===== config.mk =====
export PLATFORM = asap7
export DESIGN_NAME = div_result_bcd
export DESIGN_NICKNAME = d
export VERILOG_FILES = /design/src/rtl/div_result_bcd.sv
export SDC_FILE = /design/constraint.sdc
export NUM_CORES = 1
export LEC_CHECK = 0
export BUFFER_PORTS_ARGS = -buffer_cell BUFx2_ASAP7_75t_R
export CAP_MARGIN = 20
export CORE_MARGIN = 0.5
export CORE_UTILIZATION = 40
export CORNER = TC
export DETAILED_ROUTE_END_ITERATION = 7
export PLACE_DENSITY = 0.7
export SETUP_SLACK_MARGIN = 2.0
export SYNTH_ARGS = -nofsm -noshare
export SYNTH_HDL_FRONTEND = slang
export SYNTH_SLANG_ARGS = --single-unit

===== constraint.sdc =====
# times in ps, capacitances in fF
create_clock -name clk -period 210 [get_ports clk]
set_input_delay 21 -clock clk [delete_from_list [all_inputs] [get_ports clk]]
set_output_delay 21 -clock clk [all_outputs]
set_load 2 [all_outputs]

===== src/rtl/div_result_bcd.sv =====
// Binary-to-BCD converter for the divider's quotient/remainder pair.
// Runs iterative double dabble one bit per clock and holds the result under valid/ready.
module div_result_bcd #(
  parameter int SIZE   = 4,
  parameter int DIGITS = 2
) (
  input  logic                  clk,
  input  logic                  rst,
  input  logic                  in_valid,
  output logic                  in_ready,
  input  logic [SIZE-1:0]       quotient,
  input  logic [SIZE-1:0]       remainder,
  output logic                  out_valid,
  input  logic                  out_ready,
  output logic [4*DIGITS-1:0]   quo_bcd,
  output logic [4*DIGITS-1:0]   rem_bcd,
  output logic                  busy
);

  localparam int BW = 4 * DIGITS;
  localparam int CW = $clog2(SIZE + 1);
  localparam logic [CW-1:0] LAST = CW'(SIZE - 1);

  typedef enum logic [1:0] {IDLE, CONVERT, DONE} state_t;

  state_t          state;
  logic [CW-1:0]   cnt;
  logic [SIZE-1:0] quo_bin, rem_bin;
  logic [BW-1:0]   quo_work, rem_work;
  logic [BW+SIZE-1:0] quo_step, rem_step;

  // Per-nibble add-3; each digit is adjusted independently, no carry between nibbles.
  function automatic logic [BW-1:0] adjust(input logic [BW-1:0] bcd);
    logic [BW-1:0] res;
    res = bcd;
    for (int d = 0; d < DIGITS; d++)
      if (bcd[4*d +: 4] >= 4'd5) res[4*d +: 4] = bcd[4*d +: 4] + 4'd3;
    return res;
  endfunction

  always_comb begin
    quo_step = {adjust(quo_work), quo_bin} << 1;
    rem_step = {adjust(rem_work), rem_bin} << 1;
  end

  // NOTE: sequential state uses non-blocking assignments so every register
  // samples pre-edge values; blocking here would create order-dependent races.
  always_ff @(posedge clk) begin
    if (rst) begin
      state    <= IDLE;
      cnt      <= '0;
      quo_bin  <= '0;
      rem_bin  <= '0;
      quo_work <= '0;
      rem_work <= '0;
      quo_bcd  <= '0;
      rem_bcd  <= '0;
    end else begin
      case (state)
        IDLE: begin
          if (in_valid) begin
            quo_bin  <= quotient;
            rem_bin  <= remainder;
            quo_work <= '0;
            rem_work <= '0;
            cnt      <= '0;
            state    <= CONVERT;
          end
        end
        CONVERT: begin
          {quo_work, quo_bin} <= quo_step;
          {rem_work, rem_bin} <= rem_step;
          cnt <= cnt + 1'b1;
          if (cnt == LAST) begin
            quo_bcd <= quo_step[BW+SIZE-1 -: BW];
            rem_bcd <= rem_step[BW+SIZE-1 -: BW];
            state   <= DONE;
          end
        end
        DONE: begin
          if (out_ready) state <= IDLE;
        end
        default: state <= IDLE;
      endcase
    end
  end

  // Handshake flags decode the state register only, so no input reaches an output combinationally.
  assign in_ready  = (state == IDLE);
  assign out_valid = (state == DONE);
  assign busy      = (state == CONVERT);

endmodule


==> results.txt, run 1 <==
* Run status: finished, violations left
- Failing checks: negative setup slack
- Die area: about 100 um^2
- The floorplan has 33 rows.
- Leakage component of the power: 44.00 nW
- Pin count of the biggest net entering global routing: 37
- For this run, the slowest stage of the critical path takes approximately 80 ps.
- Drc violations: 0
- The first routing iteration left 55 violations.
* WL final: 615 um
- Once the floorplan was initialized, standard cells occupied 41.31% of the core.
* Worst Path Buf+Inv: 3
* Cell types with the largest area share after synthesis: DFFHQNx1_ASAP7_75t_R 39%, AOI211x1_ASAP7_75t_R 9.4%, NAND2x1_ASAP7_75t_R 6.6%, AOI21x1_ASAP7_75t_R 4.5%, OA211x2_ASAP7_75t_R 4.5%
* Max VDD drop: 3361 uV
- Detailed-router iteration count before antenna repair: 2
* Area used by multi-input combinational logic: about 18 um^2
- The average instance in the mapped netlist occupies 0.1336 um^2.
- I/O pins: 31
- Total grt overflow: 0
- Of the synthesized area, sequential elements account for between 30% and 40%.
* Max capacitance violation total: 0
- The cell count after synthesis came out at 250.
- Number of slew-limit violations in the final report: 0
* Via count of the first global-routing pass: roughly 2200
- Routed len/inst: 1.597 um
- On the final layout, the worst clock skew is 5.337 ps.
- Cell type contributing the most total cell area after synthesis: DFFHQNx1_ASAP7_75t_R
- Count of different cell masters after synthesis: 27
- Data on the critical path is required at its endpoint by 189 ps.
* Clock tree buffer depth: 2
- Die X: 10.14 um
- The clock reaches the later pin of the worst-skew pair after about 55 ps.
* Top cells by count, synth: 45 x DFFHQNx1_ASAP7_75t_R, 29 x INVx1_ASAP7_75t_R, 25 x NAND2x1_ASAP7_75t_R, 18 x AOI211x1_ASAP7_75t_R, 16 x AO21x1_ASAP7_75t_R
* Hold Path Origin: rst
- Startpoint of the worst register-to-register path: state[1]
- TritonCTS clock tree: built
- For the finished layout, the period the worst path requires is 227.3 ps.
* Gpl congestion: 0.5468
* Class of the most critical setup path: register to output pin
- Buffers inserted during clock tree synthesis total 5.
* Fraction of layout instances using a drive strength above 1: 44.20%
- Largest family of logic cells by synthesized area: compound AO/OA/AOI/OAI gates
- In this run the worst setup path begins at state[1].
- All-layer global routing usage: ~7.5%
* Cell Area, Synth: around 33 um^2
- In this run the remaining antenna-violating nets after routing total 0.
* Prevailing post-synth register cell: DFFHQNx1_ASAP7_75t_R
- Worst path most repeated cell: BUFx6f_ASAP7_75t_R
- Slowest stage cell, crit path: DFFHQNx2_ASAP7_75t_R
- Fill cells in the final layout number about 400.
* Pwr Density: ~11000 nW/um^2
* Hold Fails Final Rpt: 0
- The number of nets handed over by synthesis was between 200 and 300.
* Warnings from Yosys: 1
- Fraction of synthesis flops using an asynchronous set or reset pin: 0%
* Flip-flop and latch count after synthesis: 45
- Crit path setup slack, layout: -17.33 ps
- Final setup violation count: 35
- For this block, the via count after detailed routing is 2388.
- Total core area: about 80 um^2
- Final net count: 330
- Pin slew with the least headroom to its limit: roughly 90 ps
* Highest clock rate: about 4.4 GHz
* Data arrival at the endpoint of the critical path: approximately 210 ps
* Area growth from synthesis to layout: 27.42%
* Slew margin rel.: 72.43%
- The sequential cells in the finished layout cover a total of between 10 and 15 um^2.
* Cell Count Post-Placement: ~360
* Worst setup SP type: register
- Clock sink count: between 40 and 50
- Cell chain of the critical path: INVx2 > BUFx6f > AND2x4 > BUFx6f
* Xor/xnor share of the synthesized area: less than 1%
- Along the worst path, the maximum fanout reaches 5.
- CP delay by family, top: flip-flops
- Global-route wire length before repair: 975 um
* Fraction of the mapped netlist area in simple logic gates: 19.30%
- Adder and majority gate portion of the synthesized area: 0%
- Summing the areas of all compound-gate instances in the mapped netlist gives 31.31% of the synthesized area.
* Count of input and output buffers: 30
- Overall die height: 10.14 um
- Library cell with the highest instance count after synthesis: DFFHQNx1_ASAP7_75t_R
- Total power of the final layout: roughly 0.45 mW
- DP Wirelength: about 420 um
* Post-detailed-route via-to-cell ratio: around 6.2
* Hold WC Path Type: input port to register
- Fin crit share: 108.3%
- 0 antenna diodes ended up in the layout.
* Worst hold margin: approximately 11 ps
- After clock tree synthesis, the clock-pin slew on the worst setup and hold paths is about 41 ps.
- Final standard cell count with taps included and fillers excluded: around 390
- In this run the clock root is driven by a BUFx2_ASAP7_75t_R.
* H-tree Lvls: 2
- Setup crit end kind: output pin
* Synth top area share: 39.30%
* Worst setup slack after placement: -2.550 ps
- Setup repair after global routing missed its margin: yes
==> tightest hold or removal path: stages <==
cell and delay (ps):
BUFx2_ASAP7_75t_R 15, BUFx6f_ASAP7_75t_R 31, AOI211x1_ASAP7_75t_R 16
==> sequential cells by signal (all words and copies together), names as in the netlist <==
signal	count
rem_bcd	8
rem_bin	4
quo_work	8
quo_bin	4
quo_bcd	8
state	2
cnt	3
rem_work	8
==> cells in the final DEF (no fill, tap or decap), drive strengths merged <==
cell,Yosys,routed
BUF,16,85
DFFHQN,45,45
INV,30,30
NAND2,25,25
AOI211,18,18
AO21,16,16
AOI21,13,13
OA211,13,13
OA21,11,11
NOR2,11,11
AND3,11,11
AND2,11,11
OAI21,8,8
OR3,5,5
OR4,5,5
OR2,3,3
XNOR2,2,2
AO22,2,2
AO32,2,2
OAI22,2,2
AND4,1,1
==> cells by family after synthesis <==
family,count (synthesis)
compound gates,85
xor+xnor,2
simple gates,72
buf+inv,46
flops,45
==> layer usage <==
metal  vias up  part of all wire [%]  wire (um)  global-route usage [%]
M3          87                    49        304                   14.93
M1         991                     -          -                       -
M7           -                     0          0                       0
M4          22                   6.3         39                   2.030
M6           0                     0          0                       0
M5           0                   2.0         12                   1.434
M2        1288                    42        258                   17.91
==> cell type report <==
cell class / count / share of cell area [%]
clock buffer: 8 / 1.371
sequential: 45 / 30.88
inverter: 30 / 3.256
multi-input combinational: 159 / 41.98
tap: 66 / 4.524
timing repair buffer: 77 / 17.99
==> repair_timing <==
item                                   CTS  global route
setup endpoints to repair               30            47
hold buffers                             4             6
gates cloned                             1             1
endpoints found under the hold margin    4             6
gates resized for setup                 27            19
setup buffers                            7             1
pin swaps                                7            12
==> stage by stage <==
stage	setup TNS (ps)	utilization, %	cell area (um^2)
3_3_place_gp	0	47.56	38.45
3_5_place_dp	-6.904	47.56	38.45
5_1_grt	-406.8	52.63	42.54
2_1_floorplan	-5.692	-	33.48
6_report	-200.9	52.63	42.54
4_1_cts	-115.8	50.88	41.13
==> worst paths after layout <==
kind | cells past startpoint | endpoint | slack (ps)
worst max-delay path | 4 | out_valid | -17
worst min-delay path | 3 | quo_bin[2] | 11
worst max register to register | 6 | rem_bcd[7] | -9
worst min register to register | 1 | rem_bin[2] | 56
==> report_power, final <==
part / switching [mW] / total (mW) / internal [mW] / leakage (nW)
sequential: 0.00494 / 0.263 / 0.259 / 9.97
combinational: 0.0348 / 0.0687 / 0.0338 / 33.5
clock: 0.0783 / 0.117 / 0.0383 / 0.546
Power figures use the tool's default switching activity.
==> run 2: changes to the inputs <==
- CORE_UTILIZATION: 40 -> 30
- PLACE_DENSITY: 0.7 -> 0.58
==> results.txt, run 2 (synthesis results as in run 1) <==
- Max capacitance violation total: 0
- Final setup skew: 4.580 ps
- Across all layers, the routed design uses between 2000 and 2500 vias.
* Setup crit end kind: register
- The via count of the first global-routing pass is around 2400.
- Once detail routing completed, the nets flagged for antenna violations numbered 0.
- In this run the tool buffered the top-level ports with 30 buffer cells.
- Effective utilization at floorplan: between 30 and 40%
- Inserted Diodes: 0
* Area growth from synthesis to layout: 28.82%
* H-tree Lvls: 2
* Hold Path Origin: rst
- The worst hold path belongs to the class input port to register.
- Data arrival at the endpoint of the critical path: 285 ps
* Combinational fraction of design power: between 10% and 20%
- Standard-cell row count: 38
- Drc violations: 0
- Worst setup SP type: register
* Hold-critical path depth: 3
- Worst setup slack after placement: -1.691 ps
- Clock sink count: 45
- For this design the ratio of total power to cell area is 11160 nW/um^2.
- Sequential share of power: a little over half
* Internal: 0.3572 mW
- Violation count after the first detailed-route iteration: 73
- Setup slack on the worst reg-to-reg path comes out at -18 ps.
- The path with the worst hold slack has its endpoint at quo_work[3].
* Critical path fanouts, max: 5
* Highest clock rate: 4.385 GHz
- Total core area: ~110 um^2
- Setup violations remaining at the end of the flow were counted as 45.
- Proportion of total power due to net switching: 25.56%
* Total grt overflow: 0
- In the finished design, the share of the clock period the worst path needs comes to 108.6%.
- Final min period: roughly 230 ps
- Failing checks: negative setup slack
* Hold Fails Final Rpt: 0
- Max VDD drop: 3310 uV
- Startpoint of the worst register-to-register path: state[0]
* Clock root buffer: BUFx2_ASAP7_75t_R
- Run status: finished, violations left
* Gpl congestion: around 0.53
* Number of buffers created by CTS: 5
* Routed len/inst: around 1.6 um
- Entering global routing, the biggest net connects 37 pins.
* Summed negative setup slack over all endpoints: -479.1 ps
- Leading cell types in the layout, fill and taps excluded: 44 x DFFHQNx1_ASAP7_75t_R, 42 x BUFx2_ASAP7_75t_R, 27 x INVx1_ASAP7_75t_R, 27 x BUFx3_ASAP7_75t_R, 24 x NAND2x1_ASAP7_75t_R
- In the global route stage, overall resource usage came out at approximately 6%.
- In this run the vertical extent of the chip is 11.55 um.
* Psw: about 0.12 mW
- DP Wirelength: 434.1 um
- Clock-pin slew was measured on the worst setup and hold paths at 42 ps.
* WL final: ~640 um
- The first global-routing pass estimated 1081 um of wire.
- STA puts the critical path data required time at between 200 and 300 ps.
* Pin slew with the least headroom to its limit: around 80 ps
* Final net count: ~340
- Die area: ~130 um^2
* Leakage component of the power: between 40 and 50 nW
- Class of the most critical setup path: register to register
- The later pin in the worst-skew pair is clocked with a latency of roughly 56 ps.
- Counting along the longest clock path gives a buffer depth of 2.
- Post-detailed-route via-to-cell ratio: ~6.2
- Crit path setup slack, layout: -18.05 ps
- Fraction of layout instances using a drive strength above 1: between 40% and 50%
- Pin placement for this block handled 31 I/O pins.
* Setup repair after global routing missed its margin: yes
- TritonCTS clock tree: built
- Measured in cells, the most critical reg-to-reg path has a length of 6.
- Slew margin rel.: 75.01%
- Detailed-router iteration count before antenna repair: 2
- Of the total power, the clock network draws 30.1%.
- The die is approximately 12 um wide.
- Leaving out fill and tap cells, the most frequent cell in the layout is DFFHQNx1_ASAP7_75t_R.
* Number of slew-limit violations in the final report: 0
- The worst register-to-register path ends at rem_bcd[0].
==> run 2: cell types whose count changed in the layout (fill, tap and decap cells not counted), moves of 2 or more <==
cell,previous run,this run
BUFx3_ASAP7_75t_R,19,27
BUFx12f_ASAP7_75t_R,3,0
BUFx4f_ASAP7_75t_R,4,2
NAND2x2_ASAP7_75t_R,7,1
BUFx6f_ASAP7_75t_R,14,19
NAND2x1_ASAP7_75t_R,18,24
BUFx2_ASAP7_75t_R,45,42
==> run 2: power groups by stage <==
stage          registers [mW]  clock network, mW  logic [mW]
6_report                0.264              0.144      0.0720
2_1_floorplan           0.276                  0      0.0389
3_5_place_dp            0.275                  0      0.0537
4_1_cts                 0.264              0.146      0.0704
5_1_grt                 0.264              0.152      0.0752
3_3_place_gp            0.275                  0      0.0536
==> run 2: layout make-up <==
| class | instances | area, um^2 |
|---|---|---|
| clock buffer | 8 | 0.8019 |
| multi-input combinational | 160 | 17.63 |
| fill | 521 | 64.47 |
| timing repair buffer | 83 | 7.829 |
| sequential | 45 | 13.14 |
| inverter | 30 | 1.400 |
| tap | 76 | 2.216 |
==> run 2: what timing repair did <==
item | CTS | global route
pin swaps | 5 | 4
setup buffers | 15 | 2
hold endpoints to repair | 9 | 0
cloned | 2 | 0
gates resized for setup | 28 | 5
hold buffers | 10 | 0
endpoints found under the setup margin | 29 | 47
==> run 2: worst max path at each step <==
| stage | start | end | slack, ps | cells after the start |
|---|---|---|---|---|
| 4_1_cts | state[1] | out_valid | -16 | 4 |
| 5_1_grt | state[1] | out_valid | -23 | 4 |
| 3_3_place_gp | state[0] | quo_bin[0] | -0.01 | 5 |
| 6_report | state[0] | rem_bcd[0] | -18 | 6 |
| 2_1_floorplan | state[0] | cnt[2] | -2 | 6 |
| 3_5_place_dp | state[0] | rem_bin[0] | -2 | 5 |
==> run 2: metal layers <==
metal | vias to the layer above | GRT usage, % | wire length [um]
M1 | 1007 | - | -
M2 | 1352 | 14.98 | 290
M3 | 98 | 12.00 | 300
M4 | 20 | 1.845 | 38
M5 | 0 | 1.261 | 11
M6 | 0 | 0 | 0
M7 | - | 0 | 0
==> run 2: per-stage QoR <==
step	hold slack, ps	area (um^2)	instances	power, mW	utilization [%]
floorplan	33.78	33.48	250	0.3147	-
finish	9.450	43.01	402	0.4799	40.02
detailed placement	50.96	38.71	366	0.3288	36.01
global placement	52.49	38.71	366	0.3288	36.01
CTS	10.85	42.68	401	0.4800	39.70
global route	10.18	43.01	402	0.4911	40.02
==> run 2: worst max-delay path: stages (launching register included) <==
cell                  delay (ps)
DFFHQNx1_ASAP7_75t_R          71
INVx3_ASAP7_75t_R             18
BUFx6f_ASAP7_75t_R            20
AND4x2_ASAP7_75t_R            49
BUFx6f_ASAP7_75t_R            26
NAND2x1_ASAP7_75t_R            8
OA211x2_ASAP7_75t_R           35
